<file path="src/rtl/spi_target_pkg.sv">
// spi_target_pkg: frame-state encoding and fixed register addresses shared by the SPI target.
package spi_target_pkg;

   typedef enum logic [1:0] {
      IDLE = 2'd0,
      CMD  = 2'd1,
      DATA = 2'd2
   } spi_state_t;

   localparam int CMD_RD_BIT  = 7;
   localparam int STATUS_ADDR = 15;
   localparam int CTRL_ADDR   = 0;

endpackage

</file>
<file path="src/rtl/spi_edge_sync.sv">
// spi_edge_sync: multi-flop synchronizer for one asynchronous pin with registered rise/fall strobes.
// The level output is delayed to line up with the strobes, so level and edge change in the same cycle.
module spi_edge_sync #(
   parameter int   SYNC_STAGES = 2,
   parameter logic RESET_VAL   = 1'b0
) (
   input  logic clk,
   input  logic rst,
   input  logic din,
   output logic level,
   output logic rise,
   output logic fall
);

   logic [SYNC_STAGES-1:0] sync_reg;
   logic                   level_reg;
   logic                   rise_reg;
   logic                   fall_reg;
   logic                   sync_out;

   assign sync_out = sync_reg[SYNC_STAGES-1];

   always_ff @(posedge clk or negedge rst) begin
      if (!rst) begin
         sync_reg  <= {SYNC_STAGES{RESET_VAL}};
         level_reg <= RESET_VAL;
         rise_reg  <= 1'b0;
         fall_reg  <= 1'b0;
      end else begin
         sync_reg[0] <= din;
         for (int i = 1; i < SYNC_STAGES; i++) begin
            sync_reg[i] <= sync_reg[i-1];
         end
         level_reg <= sync_out;
         rise_reg  <= sync_out & ~level_reg;
         fall_reg  <= ~sync_out & level_reg;
      end
   end

   assign level = level_reg;
   assign rise  = rise_reg;
   assign fall  = fall_reg;

endmodule

</file>
<file path="src/rtl/spi_target_regs.sv">
// spi_target_regs: mode-0 SPI target exposing a 16x8 register file (reg 0 = ctrl, reg 15 = status).
// Build option SPI_TARGET_AUTOINC_EN: when defined the address advances after every data byte.
module spi_target_regs
   import spi_target_pkg::*;
#(
   parameter int ADDR_W      = 4,
   parameter int SYNC_STAGES = 2
) (
   input  logic              clk,
   input  logic              rst,
   input  logic              sclk,
   input  logic              mosi,
   input  logic              cs_n,
   output logic              miso_o,
   output logic              miso_oe,
   input  logic [7:0]        status,
   output logic [7:0]        ctrl,
   output logic              wr_stb,
   output logic [ADDR_W-1:0] wr_addr,
   output logic [7:0]        wr_data,
   output logic              busy
);

   localparam int                NUM_REGS = 1 << ADDR_W;
   localparam logic [ADDR_W-1:0] STAT_A   = ADDR_W'(STATUS_ADDR);
   localparam logic [ADDR_W-1:0] CTRL_A   = ADDR_W'(CTRL_ADDR);
`ifdef SPI_TARGET_AUTOINC_EN
   localparam logic [ADDR_W-1:0] ADDR_STEP = ADDR_W'(1);
`else
   localparam logic [ADDR_W-1:0] ADDR_STEP = '0;
`endif

   logic sclk_level, sclk_rise, sclk_fall;
   logic cs_level, cs_rise, cs_fall;
   logic mosi_level, mosi_rise, mosi_fall;
   logic unused_sync;

   spi_edge_sync #(.SYNC_STAGES(SYNC_STAGES), .RESET_VAL(1'b0)) u_sclk_sync (
      .clk   (clk),
      .rst   (rst),
      .din   (sclk),
      .level (sclk_level),
      .rise  (sclk_rise),
      .fall  (sclk_fall)
   );

   spi_edge_sync #(.SYNC_STAGES(SYNC_STAGES), .RESET_VAL(1'b1)) u_cs_sync (
      .clk   (clk),
      .rst   (rst),
      .din   (cs_n),
      .level (cs_level),
      .rise  (cs_rise),
      .fall  (cs_fall)
   );

   spi_edge_sync #(.SYNC_STAGES(SYNC_STAGES), .RESET_VAL(1'b0)) u_mosi_sync (
      .clk   (clk),
      .rst   (rst),
      .din   (mosi),
      .level (mosi_level),
      .rise  (mosi_rise),
      .fall  (mosi_fall)
   );

   assign unused_sync = &{1'b0, sclk_level, cs_rise, mosi_rise, mosi_fall};

   spi_state_t        state_reg, state_next;
   logic [2:0]        bit_cnt_reg;
   logic [6:0]        rx_shift_reg;
   logic [7:0]        tx_shift_reg;
   logic [ADDR_W-1:0] addr_reg;
   logic              rd_frame_reg;
   logic [7:0]        regs [NUM_REGS];
   logic              wr_stb_reg;
   logic [ADDR_W-1:0] wr_addr_reg;
   logic [7:0]        wr_data_reg;

   logic              active;
   logic              byte_done;
   logic [7:0]        rx_byte;
   logic [7:0]        rd_value;
   logic [ADDR_W-1:0] cmd_addr;
   logic [ADDR_W-1:0] rd_sel;

   assign active    = (state_reg != IDLE) && !cs_level;
   assign rx_byte   = {rx_shift_reg, mosi_level};
   assign byte_done = active && sclk_rise && (bit_cnt_reg == 3'd7);
   assign cmd_addr  = rx_byte[ADDR_W-1:0];
   assign rd_sel    = (state_reg == CMD) ? cmd_addr : addr_reg;
   assign rd_value  = (rd_sel == STAT_A) ? status : regs[rd_sel];

   always_ff @(posedge clk or negedge rst) begin
      if (!rst) begin
         state_reg <= IDLE;
      end else begin
         state_reg <= state_next;
      end
   end

   always_comb begin
      state_next = state_reg;
      case (state_reg)
         IDLE:    if (cs_fall) state_next = CMD;
         CMD:     if (byte_done) state_next = DATA;
         DATA:    state_next = DATA;
         default: state_next = IDLE;
      endcase
      if (cs_level) state_next = IDLE;
   end

   // The fall right after a byte boundary (bit count back at 0) must not shift,
   // otherwise the freshly loaded MSB would be lost before the controller samples it.
   always_ff @(posedge clk or negedge rst) begin
      if (!rst) begin
         bit_cnt_reg  <= '0;
         rx_shift_reg <= '0;
         tx_shift_reg <= '0;
         addr_reg     <= '0;
         rd_frame_reg <= 1'b0;
         wr_stb_reg   <= 1'b0;
         wr_addr_reg  <= '0;
         wr_data_reg  <= '0;
         for (int i = 0; i < NUM_REGS; i++) begin
            regs[i] <= '0;
         end
      end else begin
         wr_stb_reg <= 1'b0;
         if (!active) begin
            bit_cnt_reg  <= '0;
            tx_shift_reg <= '0;
            rd_frame_reg <= 1'b0;
         end else begin
            if (sclk_rise) begin
               rx_shift_reg <= rx_byte[6:0];
               bit_cnt_reg  <= bit_cnt_reg + 3'd1;
            end
            if (sclk_fall && rd_frame_reg && (bit_cnt_reg != 3'd0)) begin
               tx_shift_reg <= {tx_shift_reg[6:0], 1'b0};
            end
            if (byte_done) begin
               if (state_reg == CMD) begin
                  rd_frame_reg <= rx_byte[CMD_RD_BIT];
                  if (rx_byte[CMD_RD_BIT]) begin
                     tx_shift_reg <= rd_value;
                     addr_reg     <= cmd_addr + ADDR_STEP;
                  end else begin
                     addr_reg <= cmd_addr;
                  end
               end else if (rd_frame_reg) begin
                  tx_shift_reg <= rd_value;
                  addr_reg     <= addr_reg + ADDR_STEP;
               end else begin
                  if (addr_reg != STAT_A) begin
                     regs[addr_reg] <= rx_byte;
                     wr_stb_reg     <= 1'b1;
                     wr_addr_reg    <= addr_reg;
                     wr_data_reg    <= rx_byte;
                  end
                  addr_reg <= addr_reg + ADDR_STEP;
               end
            end
         end
      end
   end

   assign miso_o  = tx_shift_reg[7];
   assign miso_oe = (state_reg != IDLE);
   assign busy    = ~cs_level;
   assign ctrl    = regs[CTRL_A];
   assign wr_stb  = wr_stb_reg;
   assign wr_addr = wr_addr_reg;
   assign wr_data = wr_data_reg;

endmodule

</file>
<file path="config.mk">
export PLATFORM = ihp-sg13g2
export DESIGN_NAME = spi_target_regs
export DESIGN_NICKNAME = d
export VERILOG_FILES = /design/src/rtl/spi_target_pkg.sv /design/src/rtl/spi_edge_sync.sv /design/src/rtl/spi_target_regs.sv
export SDC_FILE = /design/constraint.sdc
export NUM_CORES = 1
export LEC_CHECK = 0
export BUFFER_PORTS_ARGS = -buffer_cell sg13g2_buf_2
export CAP_MARGIN = 20
export CELL_PAD_IN_SITES_DETAIL_PLACEMENT = 1
export CELL_PAD_IN_SITES_GLOBAL_PLACEMENT = 1
export CORE_MARGIN = 30
export CORE_UTILIZATION = 51
export DETAILED_ROUTE_END_ITERATION = 12
export PLACE_DENSITY = 0.9
export SLEW_MARGIN = 20
export SYNTH_ARGS = -nofsm -noshare
export SYNTH_HDL_FRONTEND = slang
export SYNTH_SLANG_ARGS = --single-unit
</file>
<file path="constraint.sdc">
create_clock -name clk -period 1.7 [get_ports clk]
set_clock_uncertainty 0.1 [all_clocks]
set_input_delay 0.085 -clock clk [delete_from_list [all_inputs] [get_ports clk]]
set_output_delay 0.085 -clock clk [all_outputs]
set_load 0.02 [all_outputs]
</file>
# Word-level counts from Yosys, hierarchy flattened
# Index checks and enable logic that the tools add are counted.
# W data, S select, Z words.
# word_totals
rom_bits,0
ff_bits,178
ramBits,0
mem_count,0
wordCells,102
latch_bits,0
# op_classes
n_reduce_logical,15
addsub,1
n_div,0
shift,0
bitwise,11
multipliers,0
mux,28
n_eq_ne,10
order_cmp,3
# op_table
op,n
$bwmux W128,1
$mux W8,10
$bmux W8 S4,1
$demux W8 S4,1
$ge A5 B5 Y1 const B,2
$not A4 Y5,2
$mux W1,8
$reduce_and A2 Y1,4
$logic_and A1 B1 Y1,6
$mux W2,3
$mux W3,2
$ne A2 B1 Y1 const B,3
$not A1 Y1,6
$pmux W2 S3,1
$lt A5 B1 Y1 const B,1
$reduce_and A5 Y1,1
$eq A4 B4 Y1 const B,1
$mux W4,1
$ne A4 B4 Y1 const B,1
$add A3 B1 Y3 const B,1
$and A1 B1 Y1,3
$eq A3 B3 Y1 const B,1
$ne A3 B1 Y1 const B,1
$ne A3 B2 Y1 const B,1
6 further kinds,6

# Depth between registers and ports, before layout
# depth
ltp_word,11
ltp_mapped,11

# Hierarchy
# From an unflattened synthesis, not the netlist that was laid out.
# unflattened
cells_unflattened,636
hier_area_um2,14809.1
# by_module_without_submodules
mod,cells_each,area_per_inst_um2,instances
spi_target_regs,613,14001.7,1
spi_edge_sync at u_mosi_sync ...,7,263.1,2
spi_edge_sync at u_cs_sync,9,281.2,1

# Worst setup path before layout
# No wires, ideal clock.
# synth_path
kind,flip-flop to flip-flop
startpoint,reg state_reg[0]
endpoint,reg tx_shift_reg[1]
n_path_buf,4
setup_slack_ns,0.205
t_arrival_ns,1.276
synth_period_minus_slack_ns,1.495
path_stages_with_launch,10
required_time_ns,1.481
path_cell_list,dfrbpq_1 -> buf_8 -> nor2b_2 -> buf_4 -> o21ai_1 -> buf_8 -> buf_8 -> mux4_1 -> mux4_1 -> a21o_1
# synth_via
elab_chain_cells,11
# synth_rtl
element,line,text
from (decl),spi_target_regs.sv:67,"spi_state_t state_reg, state_next;"
from (signal assigned),spi_target_regs.sv:96,state_reg <= state_next;
$eq A2 B1 Y1,"spi_target_regs.sv:89, spi_target_regs.sv:141",
$mux W4,n/a,
$not A4 Y5 (not written as such),spi_target_regs.sv:90,assign rd_value = (rd_sel == STAT_A) ? status : regs[rd_sel];
$bmux W8 S4,spi_target_regs.sv:90,
$mux W8 (not written as such) (2 in a row),spi_target_regs.sv:90,
$mux W8,spi_target_regs.sv:90,
"$mux W8, on equally long branches","spi_target_regs.sv:149, spi_target_regs.sv:143",
$mux W8,spi_target_regs.sv:141,if (state_reg == CMD) begin
$mux W8,spi_target_regs.sv:140,if (byte_done) begin
$mux W8 *,spi_target_regs.sv:128,if (!active) begin
to (signal assigned),spi_target_regs.sv:138,"tx_shift_reg <= {tx_shift_reg[6:0], 1'b0};"
to (signal assigned),spi_target_regs.sv:144,tx_shift_reg <= rd_value;
to (signal assigned),spi_target_regs.sv:150,tx_shift_reg <= rd_value;
to (decl),spi_target_regs.sv:70,logic [7:0] tx_shift_reg;
# Every way passes the cells marked *; elsewhere a longest branch is shown, timed or not. The select of a mux whose other input is x is not followed.
# A chain may end at the register's enable or synchronous reset.

# Worst setup path in the final report
# layout_path
startpoint,reg state_reg[0]
endpoint,reg tx_shift_reg[7]
# The elaborated chain is that of the path after synthesis.

==> results.py <==
metrics = {
    "min_path": {
        "hold_depth": 2,
        "hp-start": "mosi",
        "hold_class": "input pin to register",
        "min_to": "u_mosi_sync.sync_reg[0]",
    },
    "layout": {
        "drive_gt1_share_pct": 18.6,
        "antenna_cells_inserted": 0,
        "nNetsFinal": 817,
        "top_register": "regs",
        "utilization_pct": 60.9,
        "area_growth_pct": 16.8,
        "stdcell_count": 812,
        "largest_register_ffs": 112,
        "fillCellCount": 1579,
    },
    "detailed_routing": {
        "first_iter_violations": 482,
        "route.antenna.remaining_nets": 0,
        "avgViaCountPerCell": 7.63,
        "routed_wl_mm": 36.2,
        "drt_first_pass_iters": 4,
        "via_count": 6195,
        "drc_errors": 0,
        "wl_per_cell_microns": 44.6,
    },
    "sta": {
        "rsz0062_at_grt": "yes",
        "holdWs_ps": 72.9,
        "finalMaxSlewViolations": 0,
        "setup_ws_ps": -11.7,
        "slew_headroom_pct": 82.7,
        "fanout_violations": 1,
        "setup_viol": 1,
        "finalWorstPathRequiredPeriod_ps": 1710,
        "period_share_pct": 101,
        "max_freq_mhz": 584,
        "hold_viol": 0,
        "tightest_slew_ps": 433,
    },
    "floorplan": {
        "row_count": 44,
        "core_area_sq_um": 28100,
        "start_util_pct": 52.1,
        "io_pins": 37,
        "die_x_microns": 229,
        "die_area_sq_um": 52700,
        "fp.dieH_microns": 229,
        "tapCellCount": 0,
    },
    "global_routing": {
        "grt_max_degree": 17,
        "grt_usage_pct": 9.13,
        "grt_pass1_wl_mm": 52.9,
        "grt_remaining_overflow": 0,
        "antenna_found_initial": 0,
        "grt_pass1_vias": 6469,
    },
    "critical_path": {
        "crit_slowest_cell": "mux4_1",
        "rr_endpoint": "tx_shift_reg[7]",
        "end_kind": "register",
        "critPathKind": "register to register",
        "path_cells": "nor2b_2 > o21ai_1 > buf_2 > buf_8 > mux4_1 > or2_1 > nand4_1 > a221oi_1",
        "crit_path_start_kind": "register",
        "rr_startpoint": "state_reg[0]",
        "crit_buf_inv": 2,
        "cpLargestDelayFamily": "simple AND/OR/NAND/NOR gates",
        "worstPathMaxFanout": 7,
        "max_stage_delay_ps": 230,
        "required_ps": 1820,
        "reg2regPathDepth": 8,
        "reg2reg_slack_ps": -10,
        "worstPathArrival_ps": 1840,
    },
    "cts": {
        "htreeDepth": 5,
        "clk_root_buffer_cell": "buf_8",
        "cts-buffers-inserted": 49,
        "clkTransAtPathRegs_ps": 30,
        "clk_latency_ps": 380,
        "cts_tree": "built",
        "cts.sinks": 170,
        "cts_buffer_depth": 3,
    },
    "synth": {
        "synthesis.nets": 671,
        "synth_top_area_share_pct": 56.8,
        "ys_types": 33,
        "syn_avg_cell_area_sq_um": 22.3,
        "syn_area_sq_um": 14700,
        "yosysSeqAreaShare_pct": 56.8,
        "syn-instance-count": 658,
        "netlist_top_cells_area": "dfrbpq_1 (57%), mux2_1 (17%), mux4_1 (4.7%)",
        "synth_area_leader_cell": "dfrbpq_1",
        "ys_ff_latch": 170,
        "ys_warn_count": 1,
    },
    "status": {
        "status": "finished, violations left",
        "failed_checks": "max-fanout violations, negative setup slack",
    },
    "flow_run": {
        "timing.max_cap.violations": 0,
    },
    "placed_design": {
        "dpl.hpwl_mm": 23.6,
        "dp.cells": 730,
        "port_buffers": 36,
        "globalplace.congestion": 0.518,
    },
    "pwr": {
        "cellLeakagePower_nw": 737,
        "ir_drop_mv": 5.10,
        "powerDensity_nw_per_um2": 590,
    },
}
worst register-to-register path: cells and delay by family (launching register included):
family / cells / stage delay, ps
buffers and inverters: 2 / 230
flip-flops: 1 / 200
AND/OR/NAND/NOR: 3 / 470
multiplexers: 1 / 230
AO/OA/AOI/OAI: 2 / 330
kinds of logic (layout without fill, tap and decap cells):
| group | count (synthesis) | in the layout | synth area share (%) |
|---|---|---|---|
| compound gates | 79 | 79 | 5.55 |
| xor+xnor | 3 | 3 | 0.297 |
| flops | 170 | 170 | 56.8 |
| mux | 156 | 156 | 21.8 |
| simple gates | 163 | 163 | 9.60 |
| buf+inv | 87 | 241 | 5.94 |
layer usage:
layer / vias up / track usage, % / wire, microns
Metal5: - / 0.0200 / 36
Metal4: 6 / 1.83 / 3790
Metal3: 366 / 13.1 / 14500
Metal2: 3058 / 22.8 / 17900
Metal1: 2765 / - / -
worst max path at each step:
stage	start	endpoint	slack, ps	depth (start not counted)
2_1_floorplan	state_reg[0]	tx_shift_reg[1]	200	9
3_3_place_gp	state_reg[0]	tx_shift_reg[5]	60	8
3_5_place_dp	state_reg[0]	tx_shift_reg[5]	-30	8
4_1_cts	state_reg[0]	regs[109]	0.9	8
5_1_grt	state_reg[1]	regs[67]	-30	8
6_report	state_reg[0]	tx_shift_reg[7]	-10	8
cell usage in the layout (no fill, tap or decap), types with 3 or more instances in the layout:
master         instances
a21o_1                 4
a21oi_1               26
a21oi_2                3
a221oi_1              14
a22oi_1                3
and2_1                 9
and4_1                 3
buf_1                 67
buf_16                16
buf_2                 65
buf_4                 12
buf_8                 41
dfrbpq_1             169
dlygate4sd3_1         12
inv_1                 28
mux2_1               136
mux4_1                18
nand2_1               62
nand2b_1               6
nand3_1               18
nand4_1                8
nor2_1                16
nor2_2                 4
nor2b_1                9
nor3_1                 3
nor3_2                 3
o21ai_1               29
or2_1                 12
synth_stat cells (all sizes together):
| cell type | instances |
|---|---|
| nand4 | 8 |
| inv | 18 |
| nor3 | 6 |
| a221oi | 14 |
| a22oi | 3 |
| dfrbpq | 170 |
| or4 | 1 |
| mux2 | 138 |
| and2 | 9 |
| nand3b | 2 |
| nand2 | 64 |
| or3 | 1 |
| nor4 | 2 |
| a21oi | 29 |
| and4 | 3 |
| buf | 69 |
| or2 | 12 |
| mux4 | 18 |
| o21ai | 29 |
| xor2 | 2 |
| nor2b | 11 |
| nand2b | 6 |
| a21o | 4 |
| xnor2 | 1 |
| nor2 | 20 |
| nand3 | 18 |
per-stage QoR:
stage / cell area (sq um) / TNS [ps] / worst slack (ps) / power, mW
6_report: 17100 / -11.7 / -11.7 / 10.1
3_5_place_dp: 15100 / -57.2 / -28.4 / 5.87
5_1_grt: 17100 / -299 / -34.2 / 10.3
4_1_cts: 17000 / 0 / 0.876 / 10.0
2_1_floorplan: 14700 / 0 / 205 / 5.70
3_3_place_gp: 15100 / 0 / 56.2 / 5.85
report_power, final:
part | internal, mW | switching [mW]
Sequential | 5.44 | 0.0268
Combinational | 0.165 | 0.250
Clock | 2.81 | 1.40
timing repair:
action,4_1_cts,5_1_grt
hold endpoints to repair,13,0
setup buffers,5,6
gates resized for setup,9,25
endpoints found under the setup margin,11,115
hold buffers,12,0
pin swaps,1,12
final cells by class:
class                      instances  area (sq um)  area share (%)
multi-input combinational        401          5490            32.1
clock buffer                      49          1500            8.79
sequential                       170          8330            48.7
inverter                          18          98.0           0.572
clock inverter                    10          54.4           0.318
timing repair buffer             164          1630            9.55
Power figures use the tool's default switching activity.
